### config.mk
export PLATFORM = asap7
export DESIGN_NAME = result_accumulator
export DESIGN_NICKNAME = d
export VERILOG_FILES = /design/src/rtl/result_accumulator_pkg.sv /design/src/rtl/acc_add.sv /design/src/rtl/result_accumulator.sv
export SDC_FILE = /design/constraint.sdc
export NUM_CORES = 1
export LEC_CHECK = 0
export ABC_AREA = 1
export BUFFER_PORTS_ARGS = -buffer_cell BUFx3_ASAP7_75t_R
export CELL_PAD_IN_SITES_DETAIL_PLACEMENT = 0
export CELL_PAD_IN_SITES_GLOBAL_PLACEMENT = 1
export CORE_UTILIZATION = 51
export CORNER = BC
export CTS_CLUSTER_SIZE = 14
export DETAILED_ROUTE_END_ITERATION = 10
export HOLD_SLACK_MARGIN = 3.0
export PLACE_DENSITY = 0.95
export SLEW_MARGIN = 20
export SYNTH_ARGS = -nofsm -noshare
export SYNTH_HDL_FRONTEND = slang
export SYNTH_HIERARCHICAL = 1
export SYNTH_MINIMUM_KEEP_SIZE = 0
export SYNTH_SLANG_ARGS = --single-unit
### constraint.sdc
# times in ps, capacitances in fF
create_clock -name clk -period 910 [get_ports clk]
set_input_delay 182 -clock clk [delete_from_list [all_inputs] [get_ports clk]]
set_output_delay 182 -clock clk [all_outputs]
set_load 3 [all_outputs]
### src/rtl/result_accumulator_pkg.sv
// Shared definitions for the result accumulator.
// Holds the default widths and the control state encoding used by the
// top level and visible on its debug output.
package result_accumulator_pkg;

  localparam int ACC_W_DEF = 40;
  localparam int CNT_W_DEF = 8;

  typedef enum logic [1:0] {
    IDLE  = 2'd0,
    ACCUM = 2'd1,
    DONE  = 2'd2
  } state_t;

endpackage

### src/rtl/acc_add.sv
// Combinational unsigned adder with carry out.
// Ports:
//   a_i, b_i  : W-bit operands
//   sum_o     : low W bits of a_i + b_i
//   carry_o   : carry out of bit W-1 (sum did not fit in W bits)
module acc_add #(
  parameter int W = 40
) (
  input  logic [W-1:0] a_i,
  input  logic [W-1:0] b_i,
  output logic [W-1:0] sum_o,
  output logic         carry_o
);

  assign {carry_o, sum_o} = {1'b0, a_i} + {1'b0, b_i};

endmodule

### src/rtl/result_accumulator.sv
// Frame accumulator: sums frame_len consecutive input results into one
// saturating ACC_W-bit frame sum and offers it downstream.
// Ports:
//   clk, nrst                   : clock, asynchronous active-low reset
//   in_valid/in_ready/in_data   : input stream
//   frame_len                   : samples per frame (0 = 2^CNT_W), taken
//                                 on the first sample of each frame
//   clear                       : synchronous abort of the current frame
//   out_valid/out_ready/out_data/out_ovf : frame result stream
//   busy                        : frame in progress or result pending
//   dbg_state                   : current control state (state_t encoding)
// Handshake: a transfer happens on a rising edge where valid and ready are
// both high; valid never depends on ready, and out_data/out_ovf stay
// stable while out_valid is high and out_ready is low.
module result_accumulator
  import result_accumulator_pkg::*;
#(
  parameter int ACC_W = ACC_W_DEF,
  parameter int CNT_W = CNT_W_DEF
) (
  input  logic             clk,
  input  logic             nrst,
  input  logic             in_valid,
  input  logic [ACC_W-1:0] in_data,
  output logic             in_ready,
  input  logic [CNT_W-1:0] frame_len,
  input  logic             clear,
  output logic             out_valid,
  output logic [ACC_W-1:0] out_data,
  output logic             out_ovf,
  input  logic             out_ready,
  output logic             busy,
  output logic [1:0]       dbg_state
);

  localparam logic [CNT_W:0] CNT_ONE = {{CNT_W{1'b0}}, 1'b1};

  state_t           state_q, state_d;
  logic [ACC_W-1:0] acc_q, acc_d;
  logic [CNT_W:0]   cnt_q, cnt_d;
  logic [CNT_W:0]   len_q, len_d;
  logic             ovf_q, ovf_d;

  logic             in_fire;
  logic             out_fire;
  logic [CNT_W:0]   len_in;
  logic [CNT_W:0]   cnt_inc;
  logic [ACC_W-1:0] add_sum;
  logic             add_carry;

  acc_add #(.W(ACC_W)) u_add (
    .a_i     (acc_q),
    .b_i     (in_data),
    .sum_o   (add_sum),
    .carry_o (add_carry)
  );

  assign in_ready  = (state_q != DONE);
  assign out_valid = (state_q == DONE);
  assign busy      = (state_q != IDLE);
  assign out_data  = acc_q;
  assign out_ovf   = ovf_q;
  assign dbg_state = state_q;

  assign in_fire  = in_valid & in_ready;
  assign out_fire = out_valid & out_ready;
  assign cnt_inc  = cnt_q + CNT_ONE;

  // A zero length field stands for 2^CNT_W, which needs the extra bit.
  assign len_in = (frame_len == '0) ? {1'b1, {CNT_W{1'b0}}} : {1'b0, frame_len};

  always_comb begin
    state_d = state_q;
    acc_d   = acc_q;
    cnt_d   = cnt_q;
    len_d   = len_q;
    ovf_d   = ovf_q;
    if (clear) begin
      state_d = IDLE;
      acc_d   = '0;
      cnt_d   = '0;
      ovf_d   = 1'b0;
    end else begin
      case (state_q)
        IDLE: begin
          if (in_fire) begin
            acc_d   = in_data;
            cnt_d   = CNT_ONE;
            len_d   = len_in;
            ovf_d   = 1'b0;
            state_d = (len_in == CNT_ONE) ? DONE : ACCUM;
          end
        end
        ACCUM: begin
          if (in_fire) begin
            // Once the sum has overflowed it stays pinned at all ones.
            acc_d = (add_carry || ovf_q) ? '1 : add_sum;
            ovf_d = ovf_q | add_carry;
            cnt_d = cnt_inc;
            if (cnt_inc == len_q) begin
              state_d = DONE;
            end
          end
        end
        DONE: begin
          if (out_fire) begin
            state_d = IDLE;
          end
        end
        default: state_d = IDLE;
      endcase
    end
  end

  always_ff @(posedge clk or negedge nrst) begin
    if (!nrst) begin
      state_q <= IDLE;
      acc_q   <= '0;
      cnt_q   <= '0;
      len_q   <= '0;
      ovf_q   <= 1'b0;
    end else begin
      state_q <= state_d;
      acc_q   <= acc_d;
      cnt_q   <= cnt_d;
      len_q   <= len_d;
      ovf_q   <= ovf_d;
    end
  end

endmodule

==> metrics.txt, run 1 <==
TNS Setup 0 ps; clock-pin transition on the worst setup and hold timing paths 22 ps; IR Drop Worst-Case VDD 1.78 mV; fin crit period 486 ps; Initial Util 52.0%; fin. max-slew vios 0; n_diodes 0; die area 282 µm²; CP max FO 40; Yosys top cell by area DFFASRHQNx1; Vias 8454; port buffer count 98; CTS tree done; synth top area cells DFFASRHQNx1 21%, NAND2x1 8.3%, OAI21x1 8.1%, NOR2x1 8.0%, XOR2x2 7.9%; post-detail-place hpwl 1900 µm; GP Congestion 0.595; synthesized cell area 112 µm²; Routed WL 2350 µm; WHS 42.6 ps; Pre-antenna DRT Iters 4; cell chosen for the clock root BUFx4; kind of critical path in2reg; CTS Buf Count 9; nets@finish 1158; number of distinct library cells after synthesis 32; vias in the first global route 7801; hold-fix buffers at CTS 0; Clock Skews 3.69 ps; Tcrit/Tclk final 53.4%; largest net degree at the start of global routing 62; Max Root-Sink Buffers 2; Core Area 215 µm²; Rows 54; Iter 0 DRT Violations 134; Residual DRC 0; total power 0.000857 W; Cells after Synth 961; most common cell after layout, fill and taps aside INVx1; die width 16.8 µm; worst hold path class reg2reg; max-cap violations 0; DR WL/cell 1.93 µm; CTS Sinks 61; synthesis-stage register bit count 61; CTS resizes 0; Worst setup EP type register; Worst EP required 944 ps; Place WS 379 ps; worst skew pair latency 50 ps; Layout area overhead 13.3%; Max Clk Rate 2060 MHz; Mean Syn Cell Area 0.116 µm²; final hold violations 0; Final ANT Viol Nets 0; CP arrival 519 ps; setup ws final 424 ps; Post-CTS Setup Bufs 0; Max-Slew Margin vs Limit 18.7%; H-tree levels 3; sequential-to-total area share from yosys stat 20.7%; first-pass GRT wire length 3770 µm; share of the synthesized area in the top cell type 20.7%; die height 16.8 µm; Synthesis Warnings 33; pwr/cell area 6770 nW/µm²; Setup Viol. Count Final 0; leakage 76.7 nW; Worst-Margin Slew 260 ps; IO Pins 99; grt ovf 0; status finished, final reports clean; most frequent cells in the layout 143 x INVx1, 106 x NAND2x1, 102 x NOR2x1; Vias/cell 6.95; CP startpoint kind primary input; share of cells above drive strength 1 30.7%; Tot GR Track Use 10.2%; RSZ-0062 raised after global routing no
[metal layers]
layer  vias up  track usage, %  share of wire, %  routed length, µm
M5           0            2.22               2.6                 60
M1        3327               -                 -                  -
M2        4674            23.9                40                941
M7           -               0                 0                  0
M4          65            2.75               8.2                193
M6           0               0                 0                  0
M3         388            20.7                49               1150
[logic make-up after synthesis]
family          count (synthesis)  share of synthesized area, %
compound gates                286                          27.6
buf+inv                       185                          8.27
other cells                     1                        0.0391
xor+xnor                       85                          12.3
simple gates                  340                          30.6
flops                          61                          20.7
fa+ha+maj                       3                         0.418
[per-stage QoR]
| step | utilization (%) | cells | area (µm²) |
|---|---|---|---|
| floorplan | - | 1021 | 114 |
| CTS | 58.9 | 1217 | 127 |
| global placement | 57.7 | 1201 | 124 |
| global route | 58.9 | 1217 | 127 |
| finish | 58.9 | 1217 | 127 |
| detailed placement | 57.7 | 1201 | 124 |
[where the power goes]
part | switching, W | leakage, nW | internal [W]
clock | 0.0000507 | 1.31 | 0.0000306
sequential | 0.0000227 | 6.52 | 0.000119
combinational | 0.000356 | 68.9 | 0.000278
total | 0.000429 | 76.7 | 0.000427
[critical path: stages]
cell,delay [ps]
BUFx3,12
NAND2x1,9
INVx1,11
FAx1,21
INVx1,22
NAND2x1,10
AOI21x1,24
NAND2x2,11
AOI21x1,14
OAI21x1,12
AOI21x1,13
AO21x1,16
NOR2x1,12
NAND2x1,86
OR2x2,34
AO32x1,18
[state kept, by name (all words and copies together), names as in the netlist]
signal / flops
dbg_state: 2
out_ovf: 1
len_q: 9
cnt_q: 9
out_data: 40
[layout make-up]
class | count | area (µm²)
inverter | 158 | 7.13
timing repair buffer | 99 | 8.66
multi-input combinational | 714 | 79.3
clock buffer | 9 | 0.919
tap | 108 | 3.15
clock inverter | 7 | 1.60
fill | 1207 | 88.4
tie | 61 | 2.67
sequential | 61 | 23.1
[worst paths after layout]
kind                            cells after the start                  endpoint                     from  slack (ps)
worst max-delay path                               16  out_data[17]$_DFFE_PN0P_               in_data[0]         424
worst min-delay path                                1      len_q[0]$_DFFE_PN0P_     len_q[0]$_DFFE_PN0P_          43
min in group asynchronous                           1  out_data[15]$_DFFE_PN0P_                     nrst         152
worst max register to register                     16  out_data[17]$_DFFE_PN0P_  out_data[0]$_DFFE_PN0P_         511
worst min register to register                      1      len_q[0]$_DFFE_PN0P_     len_q[0]$_DFFE_PN0P_          43
max in group asynchronous                           1      len_q[2]$_DFFE_PN0P_                     nrst         720
[synthesized netlist by cell type, drive strengths merged]
library cell,n
XNOR2,24
AND2,18
NOR2,113
OAI21,78
AO32,46
OR2,42
OA21,26
BUF,27
OR4,2
MAJ,2
AND3,7
TIEHI,1
AOI21,55
DFFASRHQN,61
XOR2,61
OA211,1
FA,1
NOR3,6
AO22,5
NAND2,136
NAND3,16
INV,158
AO21,75
(Power assumes the default switching activity.)
==> run 2, diff against run 1 <==
--- a/config.mk
+++ b/config.mk
@@ -5,16 +5,16 @@
 export SDC_FILE = /design/constraint.sdc
 export NUM_CORES = 1
 export LEC_CHECK = 0
-export ABC_AREA = 1
+export ABC_AREA = 0
 export BUFFER_PORTS_ARGS = -buffer_cell BUFx3_ASAP7_75t_R
 export CELL_PAD_IN_SITES_DETAIL_PLACEMENT = 0
 export CELL_PAD_IN_SITES_GLOBAL_PLACEMENT = 1
-export CORE_UTILIZATION = 51
+export CORE_UTILIZATION = 47
 export CORNER = BC
 export CTS_CLUSTER_SIZE = 14
 export DETAILED_ROUTE_END_ITERATION = 10
 export HOLD_SLACK_MARGIN = 3.0
-export PLACE_DENSITY = 0.95
+export PLACE_DENSITY = 0.89
 export SLEW_MARGIN = 20
 export SYNTH_ARGS = -nofsm -noshare
 export SYNTH_HDL_FRONTEND = slang
==> constraint.sdc (replaced) <==
# times in ps, capacitances in fF
create_clock -name clk -period 480 [get_ports clk]
set_input_delay 96 -clock clk [delete_from_list [all_inputs] [get_ports clk]]
set_output_delay 96 -clock clk [all_outputs]
set_load 3 [all_outputs]
==> run 2 against run 1 <==
Effect of this change: design area down 12%; hold slack worse by 0.70 ps; final cell count down 17%; sequential share of layout area up 2.6 points; register-to-register slack worse by 400 ps; synthesized cell count down 21%; sequential power up 35%; clock power up 87%; flip-flop and latch count unchanged; largest cell class unchanged; combinational power down 20%; wire length down 7.8%.
==> metrics.txt, run 2 <==
n_diodes 0 (unchanged); die area 269 µm² (-4.7%); Pre-antenna DRT Iters 4 (unchanged); reg2reg path depth 14 (-2); xor/xnor share of the synthesized area 15.0% (+2.6 points); pwr/cell area 7650 nW/µm² (+13%); status finished, final reports clean; Residual DRC 0 (unchanged); Iter 0 DRT Violations 219 (+63%); Layout area overhead 13.8%; sequential-to-total area share from yosys stat 23.7% (+3.0 points); CP Cell Sequence BUFx3 -> AND2x2 -> FAx1 -> INVx1 -> AO221x1 -> AO22x2 -> OA211x2 -> OR3x1 -> AO221x1 -> AO21x1 -> OR3x1 -> BUFx3 -> OA21x2 -> AO21x1; Post-synth top flop DFFASRHQNx1; Max Root-Sink Buffers 2 (unchanged); Post-CTS Setup Bufs 0 (unchanged); most frequent cells in the layout 113 x OA21x2, 101 x BUFx3, 100 x AO21x1; cell with the most instances after synthesis OA21x2; max reg flops 40 (unchanged); GR peak layer M2; Tcrit/Tclk final 76.9%; Initial Util 47.4% (-4.6 points); CTS Sinks 61 (unchanged); H-tree levels 3 (unchanged); fin crit period 369 ps; largest net degree at the start of global routing 62 (unchanged); CTS tree done; CP arrival 411 ps (-108 ps); Worst setup EP type register; Post-Place Cells 997 (-17%); synth top area cells DFFASRHQNx1 24%, OA21x2 12%, AO21x1 9.0%, XOR2x2 8.2%, AND2x2 6.5%; number of distinct library cells after synthesis 48 (+50%); Routed WL 2160 µm (-7.8%); RSZ-0062 raised after global routing no; worst hold path class reg2reg; TNS Setup 0 ps (unchanged); Core Area 206 µm² (-4.4%); compound-gate portion of the synthesized area 32.0% (+4.4 points); Clock Skews 2.72 ps (-0.970 ps); simple logic cell fraction of the synthesized area 18.7% (-12 points); Cells after Synth 760 (-21%); share of the synthesized area in the top cell type 23.7% (+3.0 points); synthesis-stage register bit count 61 (unchanged); GP Congestion 0.580 (-2.5%); Mean Syn Cell Area 0.128 µm² (+10%); Worst-Margin Slew 160 ps (-99.9 ps); GR Layer Usage M4 2.14% (-0.61 points); share of cells above drive strength 1 50.7% (+20 points); crit path launch in_data[0]; Post-synth top cells 113 x OA21x2, 100 x AO21x1, 72 x AND2x2, 61 x DFFASRHQNx1, 57 x INVx1; r2r startpoint out_data[0]$_DFFE_PN0P_; CP startpoint kind primary input; die height 16.4 µm (-2.4%); total power 0.000849 W (-0.93%); setup ws final 111 ps (-314 ps); DR WL/cell 2.14 µm (+11%); hold-fix buffers at CTS 0 (unchanged); CP max FO 26 (-35%); Max-Slew Margin vs Limit 49.9% (+31 points); Slowest-stage cell, CP OA21x2; Finished Layout Cells 1012 (-17%); Synth async-reset ratio 100% (unchanged); max-cap violations 0 (unchanged); Rows 53 (-1.9%); clock-pin transition on the worst setup and hold timing paths 16 ps (-6 ps); post-detail-place hpwl 1630 µm (-14%); Worst EP required 522 ps (-422 ps); Vias/cell 7.54 (+8.5%); final hold violations 0 (unchanged); CTS resizes 0 (unchanged); hold depth 1 (unchanged); Final ANT Viol Nets 0 (unchanged); Max Clk Rate 2710 MHz; IR Drop Worst-Case VDD 1.68 mV (-5.9%); Synthesis Warnings 33 (unchanged); cell chosen for the clock root BUFx4; hold_sp len_q[8]$_DFFE_PN0P_; adder-cell area share of the yosys netlist 4.92% (+4.5 points); M2 usage 23.7% (-0.19 points); leakage 72.7 nW (-5.2%); Tot GR Track Use 9.88% (-0.30 points); CP max stage delay 30 ps (-56 ps); most common cell after layout, fill and taps aside OA21x2; M3 usage 19.6% (-1.1 points); grt ovf 0 (unchanged); IO Pins 99 (unchanged); main combinational cell family by area after synthesis compound AO/OA/AOI/OAI gates; worst skew pair latency 48 ps (-2 ps); kind of critical path in2reg; synthesized cell area 97.5 µm² (-13%); nets@finish 956 (-17%); Vias 7629 (-9.8%); first-pass GRT wire length 3420 µm (-9.2%); die width 16.4 µm (-2.4%); fin. max-slew vios 0 (unchanged); vias in the first global route 6945 (-11%); Place WS 75.5 ps (-304 ps); Setup Viol. Count Final 0 (unchanged); port buffer count 98 (unchanged); Yosys top cell by area DFFASRHQNx1; CTS Buf Count 9 (unchanged)
[run 2: critical path, delay by kind of cell]
kind                       cells  cell delay [ps]
buffers and inverters          3               48
adders and majority gates      1               15
AOI/OAI and AO/OA              7              171
and+or+nand+nor                3               60
[run 2: cell type report]
type                            instances  area [µm²]
Fill cell                            1148        94.7
Tap cell                              106        3.09
Inverter                               60        2.67
Clock inverter                          3       0.233
Timing Repair Buffer                  101        8.84
Clock buffer                           12        1.40
Tie cell                               61        2.67
Sequential cell                        61        23.1
Multi-Input combinational cell        608        68.8
[run 2: logic make-up after synthesis]
family                     Yosys count
xor gates and xnor gates            89
adders and majority gates           36
DFF                                 61
AOI/OAI and AO/OA                  290
buffers and inverters               90
other                                1
and+or+nand+nor                    193
[run 2: final timing paths]
path | to | slack [ps]
worst min register to register | len_q[8]$_DFFE_PN0P_ | 42
worst min-delay path | len_q[8]$_DFFE_PN0P_ | 42
min in group asynchronous | out_data[26]$_DFFE_PN0P_ | 69
max in group asynchronous | out_data[7]$_DFFE_PN0P_ | 373
worst max-delay path | out_data[11]$_DFFE_PN0P_ | 111
worst max register to register | out_data[11]$_DFFE_PN0P_ | 112
[run 2: where the power goes]
group,internal [W],total (W),switching (W)
clock network,0.0000739,0.000152,0.0000778
logic,0.000262,0.000507,0.000245
registers,0.000171,0.000190,0.0000189
[run 2: stage by stage]
stage	util (%)	hold WS (ps)	area, µm²
after floorplan	-	40.4	100
after global placement	53.1	42.1	109
final	53.9	41.9	111
after global routing	53.9	43.7	111
after CTS	53.9	42.3	111
after detailed placement	53.1	42.1	109
[run 2: metal layers]
| layer | up-vias | routed length [µm] |
|---|---|---|
| M7 | - | 0 |
| M6 | 0 | 0 |
| M5 | 0 | 72 |
| M4 | 69 | 175 |
| M3 | 382 | 1040 |
| M2 | 4302 | 876 |
| M1 | 2876 | - |
==> run 3, diff against run 2 <==
--- a/config.mk
+++ b/config.mk
@@ -5,7 +5,7 @@
 export SDC_FILE = /design/constraint.sdc
 export NUM_CORES = 1
 export LEC_CHECK = 0
-export ABC_AREA = 0
+export ABC_AREA = 1
 export BUFFER_PORTS_ARGS = -buffer_cell BUFx3_ASAP7_75t_R
 export CELL_PAD_IN_SITES_DETAIL_PLACEMENT = 0
 export CELL_PAD_IN_SITES_GLOBAL_PLACEMENT = 1
==> constraint.sdc (replaced) <==
# times in ps, capacitances in fF
create_clock -name clk -period 360 [get_ports clk]
set_input_delay 72 -clock clk [delete_from_list [all_inputs] [get_ports clk]]
set_output_delay 72 -clock clk [all_outputs]
set_load 3 [all_outputs]
==> run 3 against run 2 <==
Effect of this change: via count is 11% higher; clock power is 37% higher; sequential share of layout area fell by 2.7 points; wire length increased by 9.1%; setup slack got worse by 78 ps; largest power group unchanged.
==> metrics.txt, run 3 (synthesis gave the netlist of run 1 again) <==
most frequent cells in the layout 143 x INVx1, 106 x NAND2x1, 104 x BUFx3; clock-pin transition on the worst setup and hold timing paths 23 ps (+7 ps); max-cap violations 0 (unchanged); hold-fix buffers at CTS 0 (unchanged); GP Congestion 0.586 (+1.1%); most common cell after layout, fill and taps aside INVx1; Max Root-Sink Buffers 2 (unchanged); hold_sp frame_len[6]; Tcrit/Tclk final 90.8%; wire length on M3 1150 µm (+11%); fin crit period 327 ps; WL M2 942 µm (+7.5%); hold depth 2 (+1); max reg flops 40 (unchanged); worst hold path class in2reg; die area 303 µm² (+13%); Finished Layout Cells 1227 (+21%); Core Area 233 µm² (+13%); final hold violations 0 (unchanged); CP startpoint kind register; Worst setup EP type register; die width 17.4 µm (+6.2%); H-tree levels 3 (unchanged); CP max FO 40 (+54%); first-pass GRT wire length 3790 µm (+11%); DR WL/cell 1.92 µm (-10%); CTS resizes 0 (unchanged); Tot GR Track Use 9.60% (-0.28 points); RSZ-0062 raised after global routing no; kind of critical path reg2reg; CTS Sinks 61 (unchanged); pwr/cell area 17000 nW/µm² (+120%); Crit Reg-Reg Endpoint out_data[22]$_DFFE_PN0P_; die height 17.4 µm (+6.2%); Pre-antenna DRT Iters 4 (unchanged); Max Clk Rate 3060 MHz; Routed WL 2360 µm (+9.1%); post-detail-place hpwl 1910 µm (+17%); Residual DRC 0 (unchanged); Vias 8455 (+11%); Layout area overhead 13.7% (about the same); Max-Slew Margin vs Limit 53.9% (+4.0 points); grt ovf 0 (unchanged); Slowest-stage cell, CP DFFASRHQNx1; port buffer count 98 (unchanged); cell chosen for the clock root BUFx4; worst min-delay path endpoint len_q[6]$_DFFE_PN0P_; Reg2Reg Setup Slack 33 ps (-79 ps); worst skew pair latency 51 ps (+3 ps); TNS Setup 0 ps (unchanged); IR Drop Worst-Case VDD 4.85 mV (+190%); CP max stage delay 41 ps (+11 ps); Initial Util 48.0% (+0.61 points); Rows 56 (+5.7%); status finished, final reports clean; vias in the first global route 7794 (+12%); Post-Place Cells 1211 (+21%); Iter 0 DRT Violations 113 (-48%); r2r startpoint out_data[0]$_DFFE_PN0P_; leakage 77.2 nW (+6.3%); IO Pins 99 (unchanged); n_diodes 0 (unchanged); M4 wire len 206 µm (+18%); Final ANT Viol Nets 0 (unchanged); CTS tree done; CP arrival 371 ps (-40 ps); share of cells above drive strength 1 31.0% (-20 points); Post-CTS Setup Bufs 0 (unchanged); CTS Buf Count 9 (unchanged); fin. max-slew vios 0 (unchanged); reg2reg path depth 17 (+3); Setup Viol. Count Final 0 (unchanged); CP Cell Sequence INVx1 -> NAND2x1 -> INVx1 -> FAx1 -> INVx1 -> NAND2x1 -> AOI21x1 -> NAND2x2 -> AOI21x1 -> OAI21x1 -> AOI21x1 -> AO21x1 -> NOR2x1 -> NAND2x1 -> BUFx6f -> OR2x2 -> AO32x1; largest net degree at the start of global routing 62 (unchanged); nets@finish 1164 (+22%); Clock Skews 4.08 ps (+1.37 ps); Vias/cell 6.89 (-8.6%); Worst EP required 404 ps (-118 ps); Worst-Margin Slew 148 ps (-12.7 ps)
run 3: routing by layer:
metal  vias up  part of all wire, %  GRT usage, %
M1        3338                    -             -
M2        4630                   40          22.6
M3         423                   49          19.4
M4          64                  8.7          2.58
M5           0                  2.6          2.06
M6           0                    0             0
M7           -                    0             0
run 3: area by class of cell:
type                            instances  area (µm²)
Timing Repair Buffer                  105        9.24
Multi-Input combinational cell        714        79.3
Inverter                              158        7.13
Tap cell                              112        3.27
Clock inverter                          7        1.41
Tie cell                               61        2.67
Clock buffer                            9       0.919
Fill cell                            1343         106
Sequential cell                        61        23.1
run 3: how the worst max path moves through the flow:
| stage | cells past startpoint | start | endpoint | slack (ps) |
|---|---|---|---|---|
| 2_1_floorplan | 16 | in_data[0] | out_data[10]$_DFFE_PN0P_ | 37 |
| 3_5_place_dp | 17 | in_data[0] | out_data[15]$_DFFE_PN0P_ | 10 |
| 3_3_place_gp | 17 | in_data[0] | out_data[22]$_DFFE_PN0P_ | 15 |
| 6_report | 17 | out_data[0]$_DFFE_PN0P_ | out_data[22]$_DFFE_PN0P_ | 33 |
| 4_1_cts | 17 | out_data[0]$_DFFE_PN0P_ | out_data[15]$_DFFE_PN0P_ | 33 |
| 5_1_grt | 17 | out_data[0]$_DFFE_PN0P_ | out_data[20]$_DFFE_PN0P_ | 17 |
run 3: report_power, final:
group          leakage (nW)  total (W)  internal, W  switching (W)
sequential             6.52   0.000348     0.000300      0.0000480
clock                  1.32   0.000208    0.0000778       0.000130
combinational          69.4    0.00160     0.000693       0.000911
run 3: through the flow:
step	hold WS [ps]	power (W)	area, µm²	utilization (%)	worst slack [ps]
6_report	31.8	0.00216	127	54.6	33.0
5_1_grt	28.7	0.00224	127	54.6	16.8
4_1_cts	30.2	0.00217	127	54.6	33.5
3_5_place_dp	42.8	0.00196	125	53.6	9.98
3_3_place_gp	42.2	0.00195	125	53.6	14.9
2_1_floorplan	40.6	0.00172	114	-	37.4
run 3: worst max-delay path: cells and delay by family (launching register included):
kind | cells | cell delay [ps]
simple gates | 6 | 89
fa+ha+maj | 1 | 25
compound gates | 6 | 89
flops | 1 | 41
buf+inv | 4 | 69
